File: config.mk
export PLATFORM = ihp-sg13g2
export DESIGN_NAME = game_ctrl_flat
export DESIGN_NICKNAME = d
export VERILOG_FILES = /design/src/rtl/game_ctrl_if.sv /design/src/rtl/game_ctrl.sv /design/src/flat_wrapper.sv
export SDC_FILE = /design/constraint.sdc
export NUM_CORES = 1
export LEC_CHECK = 0
export BUFFER_PORTS_ARGS = -buffer_cell sg13g2_buf_2
export CORE_MARGIN = 24
export CORE_UTILIZATION = 58
export DETAILED_ROUTE_END_ITERATION = 16
export PLACE_DENSITY = 0.84
export SLEW_MARGIN = 15
export SYNTH_ARGS = -nofsm -noshare
export SYNTH_HDL_FRONTEND = slang
export SYNTH_SLANG_ARGS = --single-unit
File: constraint.sdc
create_clock -name clk_pix -period 1.8 [get_ports clk_pix]
set_input_delay 0.27 -clock clk_pix [delete_from_list [all_inputs] [get_ports clk_pix]]
set_output_delay 0.27 -clock clk_pix [all_outputs]
set_load 0.05 [all_outputs]
File: src/rtl/game_ctrl_if.sv
// game_ctrl_if: frame/start/collide/landed inputs and game status outputs of the
// frog-and-meteors game controller; master drives the inputs, slave is game_ctrl.
interface game_ctrl_if #(
    parameter int SPR_CNT = 5,
    parameter int SCORE_W = 8
);
    logic               frame;
    logic               start;
    logic               collide;
    logic [SPR_CNT-1:0] landed;
    logic [1:0]         state;
    logic               run;
    logic               frog_dead;
    logic [SCORE_W-1:0] score;
    logic [2:0]         speed;
    logic [SCORE_W-1:0] hiscore;

    modport master (
        output frame, start, collide, landed,
        input  state, run, frog_dead, score, speed, hiscore
    );

    modport slave (
        input  frame, start, collide, landed,
        output state, run, frog_dead, score, speed, hiscore
    );
endinterface

File: src/rtl/game_ctrl.sv
// game_ctrl: game FSM (ATTRACT/PLAY/DYING/OVER), scoring, speed levels, death countdown.
// Define GAME_CTRL_HISCORE_EN to keep a best-score register; otherwise hiscore is tied to 0.
module game_ctrl #(
    parameter int SPR_CNT    = 5,
    parameter int SCORE_W    = 8,
    parameter int LEVEL_PTS  = 10,
    parameter int SPEED_MIN  = 1,
    parameter int SPEED_MAX  = 4,
    parameter int DIE_FRAMES = 120
) (
    input  logic       clk_pix,
    input  logic       rst_n,
    game_ctrl_if.slave bus
);
    typedef enum logic [1:0] {
        ATTRACT = 2'd0,
        PLAY    = 2'd1,
        DYING   = 2'd2,
        OVER    = 2'd3
    } state_t;

    localparam int CNT_W = $clog2(SPR_CNT + 1);
    localparam int SUM_W = SCORE_W + 1;
    localparam int PTS_W = $clog2(LEVEL_PTS + SPR_CNT + 1);
    localparam int DIE_W = (DIE_FRAMES > 1) ? $clog2(DIE_FRAMES) : 1;
    localparam logic [2:0]       SPD_MIN  = 3'(SPEED_MIN);
    localparam logic [2:0]       SPD_MAX  = 3'(SPEED_MAX);
    localparam logic [PTS_W-1:0] PTS_STEP = PTS_W'(LEVEL_PTS);
    localparam logic [DIE_W-1:0] DIE_LOAD = DIE_W'(DIE_FRAMES - 1);

    state_t             state_q;
    logic               run_q;
    logic               frog_dead_q;
    logic               hit_q;
    logic               start_q;
    logic [SCORE_W-1:0] score_q;
    logic [2:0]         speed_q;
    logic [PTS_W-1:0]   pts_q;
    logic [DIE_W-1:0]   die_cnt_q;

    logic               start_edge;
    logic               enter_over;
    logic [CNT_W-1:0]   land_cnt;
    logic [SUM_W-1:0]   score_sum;
    logic [SCORE_W-1:0] score_sat;
    logic [PTS_W-1:0]   pts_sum;
    logic               level_up;
    logic [PTS_W-1:0]   pts_next;
    logic [2:0]         speed_next;

    assign start_edge = bus.start & ~start_q;
    assign enter_over = (state_q == DYING) && bus.frame && (die_cnt_q == '0);

    always_comb begin
        // NOTE: every always_comb output is assigned a default first, so no path can infer a latch.
        land_cnt = '0;
        for (int i = 0; i < SPR_CNT; i++) begin
            land_cnt = land_cnt + CNT_W'(bus.landed[i]);
        end
        score_sum  = {1'b0, score_q} + SUM_W'(land_cnt);
        score_sat  = score_sum[SCORE_W] ? '1 : score_sum[SCORE_W-1:0];
        pts_sum    = pts_q + PTS_W'(land_cnt);
        level_up   = (pts_sum >= PTS_STEP);
        pts_next   = level_up ? (pts_sum - PTS_STEP) : pts_sum;
        speed_next = (level_up && (speed_q < SPD_MAX)) ? (speed_q + 3'd1) : speed_q;
    end

    // start_q resets high so a start button held through reset never looks like a press.
    always_ff @(posedge clk_pix or negedge rst_n) begin
        if (!rst_n) begin
            state_q     <= ATTRACT;
            run_q       <= 1'b0;
            frog_dead_q <= 1'b0;
            hit_q       <= 1'b0;
            start_q     <= 1'b1;
            score_q     <= '0;
            speed_q     <= SPD_MIN;
            pts_q       <= '0;
            die_cnt_q   <= '0;
        end else begin
            // NOTE: sequential state uses non-blocking assignments so every register samples pre-edge values.
            start_q <= bus.start;
            case (state_q)
                ATTRACT, OVER: begin
                    if (start_edge) begin
                        state_q     <= PLAY;
                        run_q       <= 1'b1;
                        frog_dead_q <= 1'b0;
                        hit_q       <= 1'b0;
                        score_q     <= '0;
                        speed_q     <= SPD_MIN;
                        pts_q       <= '0;
                    end
                end
                PLAY: begin
                    if (bus.frame) begin
                        score_q <= score_sat;
                        pts_q   <= pts_next;
                        speed_q <= speed_next;
                    end
                    // The frame that ends the game still scores its landings above.
                    if (bus.frame && hit_q) begin
                        state_q     <= DYING;
                        run_q       <= 1'b0;
                        frog_dead_q <= 1'b1;
                        hit_q       <= 1'b0;
                        die_cnt_q   <= DIE_LOAD;
                    end else if (bus.collide) begin
                        hit_q <= 1'b1;
                    end
                end
                DYING: begin
                    if (enter_over) begin
                        state_q     <= OVER;
                        frog_dead_q <= 1'b0;
                    end else if (bus.frame) begin
                        die_cnt_q <= die_cnt_q - DIE_W'(1);
                    end
                end
            endcase
        end
    end

    assign bus.state     = state_q;
    assign bus.run       = run_q;
    assign bus.frog_dead = frog_dead_q;
    assign bus.score     = score_q;
    assign bus.speed     = speed_q;

`ifdef GAME_CTRL_HISCORE_EN
    logic [SCORE_W-1:0] hiscore_q;

    always_ff @(posedge clk_pix or negedge rst_n) begin
        if (!rst_n) begin
            hiscore_q <= '0;
        end else if (enter_over && (score_q > hiscore_q)) begin
            hiscore_q <= score_q;
        end
    end

    assign bus.hiscore = hiscore_q;
`else
    assign bus.hiscore = '0;
`endif

endmodule

File: src/flat_wrapper.sv
// flat-port wrapper written by rule: the top's interface ports become plain ports
module game_ctrl_flat 
#(
    parameter int SPR_CNT    = 5,
    parameter int SCORE_W    = 8,
    parameter int LEVEL_PTS  = 10,
    parameter int SPEED_MIN  = 1,
    parameter int SPEED_MAX  = 4,
    parameter int DIE_FRAMES = 120
)
  (clk_pix, rst_n, bus_frame, bus_start, bus_collide, bus_landed, bus_state, bus_run, bus_frog_dead, bus_score, bus_speed, bus_hiscore);
  game_ctrl_if #(.SPR_CNT(SPR_CNT), .SCORE_W(SCORE_W)) bus_i ();
  input  logic clk_pix;
  input  logic rst_n;
  input wire logic [$bits(bus_i.frame)-1:0] bus_frame;
  input wire logic [$bits(bus_i.start)-1:0] bus_start;
  input wire logic [$bits(bus_i.collide)-1:0] bus_collide;
  input wire logic [$bits(bus_i.landed)-1:0] bus_landed;
  output wire logic [$bits(bus_i.state)-1:0] bus_state;
  output wire logic [$bits(bus_i.run)-1:0] bus_run;
  output wire logic [$bits(bus_i.frog_dead)-1:0] bus_frog_dead;
  output wire logic [$bits(bus_i.score)-1:0] bus_score;
  output wire logic [$bits(bus_i.speed)-1:0] bus_speed;
  output wire logic [$bits(bus_i.hiscore)-1:0] bus_hiscore;
  assign bus_i.frame = bus_frame;
  assign bus_i.start = bus_start;
  assign bus_i.collide = bus_collide;
  assign bus_i.landed = bus_landed;
  assign bus_state = bus_i.state;
  assign bus_run = bus_i.run;
  assign bus_frog_dead = bus_i.frog_dead;
  assign bus_score = bus_i.score;
  assign bus_speed = bus_i.speed;
  assign bus_hiscore = bus_i.hiscore;
  game_ctrl #(.SPR_CNT(SPR_CNT), .SCORE_W(SCORE_W), .LEVEL_PTS(LEVEL_PTS), .SPEED_MIN(SPEED_MIN), .SPEED_MAX(SPEED_MAX), .DIE_FRAMES(DIE_FRAMES)) u_core (.clk_pix(clk_pix), .rst_n(rst_n), .bus(bus_i));
endmodule
======== Word-level counts from Yosys, hierarchy flattened ========
Cells that the tools add are included.
word-level totals
  output and inout port bits .............. 23
  register bits ........................... 28
cells by class
  $lt $le $gt $ge ......................... 2
  reductions and logical operators ........ 15
  multiplexer cells ....................... 30
  add/subtract/negate cells ............... 9
  equal/unequal tests ..................... 11
  bitwise logic cells ..................... 2
operators by type and width
  cell                                                                     number
  8-bit 2-to-1 mux                                                         3
  7-bit 2-to-1 mux                                                         3
  8-bit case mux with 2 select lines                                       1
  7-bit case mux with 2 select lines                                       1
  4-bit 2-to-1 mux                                                         3
  3-bit AND reduction                                                      4
  3-bit by 1-bit adder with 3-bit output                                   3
  8-bit by 3-bit adder with 9-bit output                                   1
  3-bit 2-to-1 mux                                                         3
  2-bit by 1-bit inequality test with 1-bit output, second input constant  4
  4-bit case mux with 2 select lines                                       1
  4-bit AND reduction                                                      2
  7-bit logical NOT                                                        1
  1-bit 2-to-1 mux                                                         7
  7-bit by 1-bit subtractor with 7-bit output, second input constant       1
  2-bit 2-to-1 mux                                                         3
  2-bit inequality test, second input constant                             3
  2-bit case mux with 3 select lines                                       1
  3-bit case mux with 2 select lines                                       1
  4-bit by 3-bit adder with 4-bit output                                   1
  2-bit equality test, second input constant                               2
  4-bit >= comparator, second input constant                               1
  1-bit logical AND                                                        4
  1-bit case mux with 2 select lines                                       2
  other kinds (12)                                                         13

======== Longest topological paths before layout ========
Gate-level depths: netlist of run 1.
  word-level depth ........................ 10
  mapped depth ............................ 9

======== Least setup slack after synthesis of run 1 ========
No wires, ideal clock.
  path type ............................... input port to flip-flop
  from .................................... in bus_landed[1]
  to ...................................... reg u_core.speed_q[1], in the netlist u_core.bus.speed[1]
  slack ................................... 0.161 ns
  required time ........................... 1.681 ns
  arrival ................................. 1.520 ns
  buffers on the path ..................... 1
  stages .................................. 9
  cell sequence ........................... xnor2_1 > xnor2_1 > mux2_2 > buf_4 > mux2_1 > mux4_1 > nor3_2 > nand3_1 > mux2_1
on the way
  cells in the longest elaborated chain, start to end .. 9
ends and longest elaborated chain
  what                                                        line                source
  start, declared                                             flat_wrapper.sv:18  input wire logic [$bits(bus_i.landed)-1:0] bus_landed;
  1-bit by 1-bit adder with 2-bit output                      game_ctrl.sv:58     land_cnt = land_cnt + CNT_W'(bus.landed[i]);
  3-bit by 1-bit adder with 3-bit output (3 in series)        game_ctrl.sv:58
  4-bit by 3-bit adder with 4-bit output                      game_ctrl.sv:62     pts_sum = pts_q + PTS_W'(land_cnt);
  4-bit >= comparator                                         game_ctrl.sv:63     level_up = (pts_sum >= PTS_STEP);
  1-bit logical AND                                           game_ctrl.sv:65     speed_next = (level_up && (speed_q < SPD_MAX)) ? (speed_q + 3'd1) : speed_q;
  2-bit by 1-bit inequality test with 1-bit output (no line)  --
  4-bit AND reduction (no line)                               --
  end signal, assigned                                        game_ctrl.sv:99     speed_q <= speed_next;
  end, declared                                               game_ctrl.sv:37     logic [2:0] speed_q;
Every way passes these cells.
A chain may end at the register's enable or synchronous reset.

======== Worst setup path in the final report of run 1 ========
Ends and elaborated chain as after synthesis.

==> metrics.md, run 1 <==
| Metric | Value |
|---|---|
| Number of vias per cell | 6.26 |
| First-pass iteration count of the detailed router | 4 |
| Class of the most critical setup path | in2reg |
| Netlist cell types | 34 |
| Initial antenna violation count | 0 |
| Delay-heaviest family, CP | multiplexers |
| Number of primary I/O pins | 33 |
| Highest fanout seen on the critical path | 6 |
| Max-fanout violation count | 0 |
| Clock net sink count | 28 |
| # rows | 20 |
| Register area share after synthesis | 38.3% |
| Post-CTS resize count | 0 |
| Utilization after layout | 66.3% |
| Vias after detailed routing | 1860 |
| Routed length per instance | 21.9 µm |
| Sum of routed wire segments on Metal2 | 3260 µm |
| Chip Height | 127 µm |
| Effective utilization at floorplan | 60.5% |
| Diodes inserted | 0 |
| Post-synthesis instance area | 3580 µm² |
| Total number of yosys warnings | 1 |
| Floorplan Core Area | 5910 µm² |
| Largest net degree at the start of global routing | 9 |
| Final WL | 6500 µm |
| Post-CTS Repair Setup Buffers | 0 |
| Clock buffer count from CTS | 5 |
| Post-Syn Instances | 259 |
| Result of the run | complete, no violations |
| Metal3 Routed Length | 3110 µm |
| Post-synthesis sequential element count | 28 |
| CTS max path bufs | 2 |
| Period utilisation layout | 88.9% |
| Most frequently used cell type in the post-synthesis netlist | nand2_1 |
| Final hold viol count | 0 |
| Number of buffers inserted by port buffering | 24 |
| Synth Area per Inst | 13.8 µm² |
| Flip-flop cell with the highest count after synthesis | dfrbpq_1 |
| Reported leakage power | 137 nW |
| Cell breakdown of the critical path | buf_2 > xnor2_1 > xnor2_1 > mux2_2 > mux2_1 > mux4_1 > nor3_2 > nand3_1 > mux2_1 |
| Final Slew Violations | 0 |
| Clock latency on the worst-skew pair | 200 ps |
| Fill cell count | 331 |
| Critical path buffers and inverters | 1 |
| Power per standard cell area | 645 nW/µm² |
| Register clock-pin slew on the reported worst setup and hold paths | 50 ps |
| Path class of the lowest-slack min-delay path | in2reg |
| Most instantiated cells after synthesis | 35 x nand2_1, 34 x o21ai_1, 28 x dfrbpq_1, 22 x nor2_1, 18 x a21oi_1 |
| Initial drt markers | 82 |
| Clock root buffer | buf_4 |
| Largest cells by area after synthesis | dfrbpq_1 38%, o21ai_1 8.6%, nand2_1 7.1% |
| Fmax | 625 MHz |
| Post-Route Skew | 2.04 ps |
| Highest ir drop seen on vdd | 6560 µV |
| Global-route usage over all layers | 5.74% |
| Footprint of the flip-flops and latches | 1370 µm² |
| Max capacitance violation total | 0 |
| Data arrival time of the critical path | 1680 ps |
| Cell accounting for the most synthesized area | dfrbpq_1 |
| Via count of the first global-routing pass | 1865 |
| Type of destination of the critical path | register |
| Depth of the most critical reg-to-reg path | 7 |
| Path length in cells of the critical path | 9 |
| DRC Markers | 0 |
| Fraction of final layout cells sized beyond drive strength 1 | 12.5% |
| Final worst path period need | 1600 ps |
| Area occupied by multi-input gates | 1990 µm² |
| First-pass GRT wire length | 10600 µm |
| Post-layout net count | 309 |
| Setup TNS after final layout | 0 ps |
| Grt ovf | 0 |
| Metal4 WL | 130 µm |
| Maximum level of the CTS H-tree | 2 |
| Horizontal die dimension | 127 µm |
| Slowest stage delay, CP | 260 ps |
| GP Congestion | 0.501 |
| RSZ-0062 raised after global routing | no |
| Crit path required time | 1880 ps |
| Tapcell count | 0 |
| Slowest library cell on the worst path | mux2_2 |
| Floorplan die area | 16000 µm² |
| Number of hold buffers added after cts | 0 |
| Startpoint types | primary input |
| DPL Wire Length | 5140 µm |
| WHS Path Cells | 2 |
| Post-DRT Antenna Nets | 0 |
| Area Growth Syn to Fin | 9.48% |
| Fraction of synthesized cell area taken by the top area cell type | 38.3% |
| TritonCTS clock tree | done |
| Normalized max-slew margin | 88.2% |
| Setup-failing EPs final | 0 |
| Slew @ Worst Pin | 297 ps |
## layer usage
metal	vias to the layer above	part of all wire (%)	track usage, %
Metal5	-	0	0
Metal1	996	-	-
Metal4	0	2.0	0
Metal3	31	48	9.76
Metal2	833	50	13.6
## stage by stage
| step | setup slack [ps] | instances | hold WS [ps] | area (µm²) | total power [mW] |
|---|---|---|---|---|---|
| 2_1_floorplan | 161 | 266 | 261 | 3630 | 2.04 |
| 3_3_place_gp | 62.0 | 292 | 278 | 3850 | 2.28 |
| 3_5_place_dp | -0.293 | 292 | 280 | 3850 | 2.31 |
| 4_1_cts | 211 | 297 | 183 | 3920 | 2.53 |
| 5_1_grt | 72.3 | 297 | 178 | 3920 | 2.69 |
| 6_report | 199 | 297 | 191 | 3920 | 2.53 |
## logic make-up (layout without fill, tap and decap cells)
| group | Yosys count | in the layout | synth area share [%] |
|---|---|---|---|
| buf+inv | 31 | 62 | 5.88 |
| xor+xnor | 8 | 8 | 3.24 |
| other cells | 1 | 8 | 0.203 |
| flops | 28 | 28 | 38.3 |
| compound gates | 68 | 68 | 18.8 |
| simple gates | 113 | 113 | 27.8 |
| mux | 10 | 10 | 5.73 |
## area by class of cell
| cell class | instances | area share [%] |
|---|---|---|
| clock buffer | 5 | 1.85 |
| multi-input combinational | 199 | 50.8 |
| inverter | 17 | 2.36 |
| timing repair buffer | 40 | 8.52 |
| tie | 8 | 1.48 |
| sequential | 28 | 35.0 |
## registers in the layout (all words and copies together), names as in the netlist
name and flops:
u_core.bus.frog_dead 1, u_core.bus.speed 3, u_core.die_cnt_q 7, u_core.hit_q 1, u_core.bus.state 2, u_core.bus.score 8
u_core.start_q 1, u_core.pts_q 4, u_core.bus.run 1
## final timing paths
kind                                             to                 from  slack (ps)
worst max-delay path            u_core.bus.speed[1]        bus_landed[1]         200
worst min-delay path                 u_core.start_q            bus_start         190
worst max register to register  u_core.die_cnt_q[5]  u_core.bus.state[1]         330
worst min register to register  u_core.die_cnt_q[3]  u_core.die_cnt_q[3]         290
max in group asynchronous           u_core.pts_q[1]                rst_n        1200
min in group asynchronous       u_core.die_cnt_q[0]                rst_n         300
## cell usage in the layout (no fill, tap or decap), types with 2 or more instances in the layout
master	synthesis	final
mux2_1	7	7
a21oi_2	2	2
mux2_2	2	2
nand3_1	12	12
buf_4	2	5
and4_1	2	2
or2_1	4	4
a22oi_1	6	6
dfrbpq_1	28	28
a21o_1	4	4
or3_1	3	3
buf_2	1	24
nand2_1	35	35
nor4_1	3	3
nor3_1	6	6
xnor2_1	7	7
nor2_2	2	2
nand2b_1	4	4
buf_1	11	16
a221oi_1	4	4
tielo	1	8
nor2b_1	2	2
o21ai_1	34	34
inv_1	17	17
and2_1	7	7
a21oi_1	18	18
nand4_1	7	7
nor2_1	22	22
## where the power goes
part,internal [mW],switching [mW]
sequential,1.14,0.164
combinational,0.365,0.637
clock,0.103,0.123
Note: power is estimated with default switching activity, not from simulation.
==> inputs of run 2 (changes only) <==
CORE_UTILIZATION = 59   (was 58)
CTS_BUF_LIST = sg13g2_buf_2   (was default)
PLACE_DENSITY = 0.85   (was 0.84)
==> run 2 against run 1 <==
  * Register-to-register slack worse by 50 ps
  * Global-route usage up 0.10 points
  * Total power down 2.6%
  * Sequential power about the same
  * Via count up 0.54%
  * Maximum frequency down 0.16%
  * Critical path depth unchanged
  * Sequential share of layout area up 0.16 points
  * Non-clock buffer count up 1
  * Critical path type unchanged
  * Critical endpoint unchanged
==> metrics.md, run 2 (synthesis results as in run 1) <==
| Metric | Value |
|---|---|
| Top metal layer carrying routed signals | Metal4 |
| Post-CTS resize count | 0 (unchanged) |
| Max FFs per register | 8 (unchanged) |
| Metal4 WL | 179 µm (+38%) |
| Routed length per instance | 22.0 µm (+0.42%) |
| Chip Height | 126 µm (-0.53%) |
| Post-layout net count | 310 (+0.32%) |
| Class of the most critical setup path | in2reg |
| Power per standard cell area | 631 nW/µm² (-2.2%) |
| Number of buffers inserted by port buffering | 24 (unchanged) |
| Maximum level of the CTS H-tree | 2 (unchanged) |
| Fraction of final layout cells sized beyond drive strength 1 | 12.8% (+0.29 points) |
| Slew @ Worst Pin | 342 ps (+45.6 ps) |
| Number of hold buffers added after cts | 0 (unchanged) |
| Path length in cells of the critical path | 9 (unchanged) |
| Tapcell count | 0 (unchanged) |
| Worst Setup Slack, final | 196 ps (-2.64 ps) |
| Reported leakage power | 122 nW (-11%) |
| Worst reg2reg setup slack | 280 ps (-50 ps) |
| Design area | 3900 µm² (-0.46%) |
| Initial antenna violation count | 0 (unchanged) |
| DPL Wire Length | 5370 µm (+4.4%) |
| GP Congestion | 0.503 (+0.30%) |
| Most common library cell in the layout ignoring fill and taps | nand2_1 |
| Final hold viol count | 0 (unchanged) |
| Effective utilization at floorplan | 64.1% (+3.6 points) |
| Final WL | 6550 µm (+0.75%) |
| Setup-failing EPs final | 0 (unchanged) |
| Crit path required time | 1890 ps (about the same) |
| Final worst path period need | 1600 ps (+2.64 ps) |
| First-pass iteration count of the detailed router | 4 (unchanged) |
| DRC Markers | 0 (unchanged) |
| Cell type with the highest occurrence count on the critical path | mux2_1 |
| End of the worst register-to-register path | u_core.die_cnt_q[4] |
| Highest fanout seen on the critical path | 6 (unchanged) |
| Horizontal die dimension | 126 µm (-0.53%) |
| First-pass GRT wire length | 10900 µm (+2.6%) |
| Clock net sink count | 28 (unchanged) |
| Slowest library cell on the worst path | and4_1 |
| TritonCTS clock tree | done |
| Slowest stage delay, CP | 260 ps (about the same) |
| WHS Path Cells | 2 (unchanged) |
| Via count of the first global-routing pass | 1872 (+0.38%) |
| Largest net degree at the start of global routing | 9 (unchanged) |
| Commonest non-fill, non-tap cells in the layout | 35 x nand2_1, 34 x o21ai_1, 30 x buf_2 |
| Post-Route Skew | 6.92 ps (+4.87 ps) |
| Cell breakdown of the critical path | buf_2 > o21ai_1 > and4_1 > nor4_2 > mux2_1 > mux4_1 > nor3_2 > nand3_1 > mux2_1 |
| Hold Path Sink | u_core.start_q |
| Post-CTS Repair Setup Buffers | 0 (unchanged) |
| Delay-heaviest family, CP | simple AND/OR/NAND/NOR gates |
| Placement-stage cell area | 3860 µm² (+0.24%) |
| Diodes inserted | 0 (unchanged) |
| Worst min-delay path startpoint | bus_start |
| Initial drt markers | 72 (-12%) |
| Worst slack at placement | -8.30 ps (-8.01 ps) |
| Normalized max-slew margin | 86.3% (-1.8 points) |
| # rows | 19 (-5.0%) |
| Result of the run | complete, no violations |
| Floorplan die area | 15800 µm² (-1.0%) |
| Fmax | 624 MHz (-0.16%) |
| Depth of the most critical reg-to-reg path | 7 (unchanged) |
| Grt ovf | 0 (unchanged) |
| Period utilisation layout | 89.1% (+0.15 points) |
| Number of vias per cell | 6.28 (+0.20%) |
| Path class of the lowest-slack min-delay path | in2reg |
| Highest ir drop seen on vdd | 10400 µV (+58%) |
| Max-fanout violation count | 0 (unchanged) |
| Global-route usage over all layers | 5.84% (+0.10 points) |
| Critical path buffers and inverters | 1 (unchanged) |
| Metal3 Routed Length | 3190 µm (+2.8%) |
| Final Slew Violations | 0 (unchanged) |
| Floorplan Core Area | 5580 µm² (-5.6%) |
| Number of primary I/O pins | 33 (unchanged) |
| Clock root buffer | buf_2 |
| Data arrival time of the critical path | 1700 ps (+20 ps) |
| Post-DRT Antenna Nets | 0 (unchanged) |
| Clock latency on the worst-skew pair | 200 ps (about the same) |
| RSZ-0062 raised after global routing | no |
| Launching point of the worst reg2reg path | u_core.bus.state[1] |
| Vias after detailed routing | 1870 (+0.54%) |
| Startpoint types | primary input |
| Max capacitance violation total | 0 (unchanged) |
| CTS max path bufs | 2 (unchanged) |
| Clock buffer count from CTS | 5 (unchanged) |
| Register clock-pin slew on the reported worst setup and hold paths | 70 ps (+20 ps) |
| Area Growth Syn to Fin | 8.97% |
| Type of destination of the critical path | register |
| Sum of routed wire segments on Metal2 | 3180 µm (-2.6%) |
run 2: cell count changes in the layout (fill, tap and decap cells not counted), sizes merged:
cell	delta
buf	+1
run 2: how the worst max path moves through the flow:
stage / from / slack (ps) / to
3_3_place_gp: bus_landed[1] / 70 / u_core.bus.speed[1]
4_1_cts: bus_landed[4] / 220 / u_core.bus.speed[1]
3_5_place_dp: bus_landed[4] / -8 / u_core.bus.speed[1]
6_report: bus_landed[4] / 200 / u_core.bus.speed[1]
5_1_grt: bus_landed[4] / 80 / u_core.bus.speed[0]
2_1_floorplan: bus_landed[1] / 160 / u_core.bus.speed[1]
run 2: layout make-up:
| cell class | instances | area (µm²) |
|---|---|---|
| clock buffer | 5 | 45.4 |
| fill | 285 | 1680 |
| inverter | 17 | 92.5 |
| multi-input combinational | 199 | 1990 |
| sequential | 28 | 1370 |
| tie | 8 | 58.1 |
| timing repair buffer | 41 | 343 |
run 2: worst reg2reg max path, delay by kind of cell (launching register included):
kind | cells | stage delay, ps
buf+inv | 1 | 110
compound gates | 3 | 310
simple gates | 3 | 730
flops | 1 | 250
run 2: stage by stage:
step / setup TNS (ps) / total power, mW / hold WS, ps / instances / util, %
floorplan: 0 / 2.04 / 261 / 266 / -
detailed placement: -8.30 / 2.31 / 281 / 293 / 69.0
finish: 0 / 2.46 / 183 / 298 / 69.9
CTS: 0 / 2.48 / 169 / 298 / 69.9
global placement: 0 / 2.28 / 280 / 293 / 69.0
global route: 0 / 2.62 / 159 / 298 / 69.9
run 2: metal layers:
layer,global-route usage [%],vias to the layer above
Metal1,-,994
Metal3,10.2,47
Metal2,13.5,829
Metal4,0,0
Metal5,0,-
run 2: where the power goes:
| group | switching [mW] | total (mW) | internal (mW) |
|---|---|---|---|
| combinational | 0.634 | 0.996 | 0.363 |
| clock | 0.118 | 0.174 | 0.0561 |
| sequential | 0.163 | 1.29 | 1.13 |
| total | 0.914 | 2.46 | 1.55 |
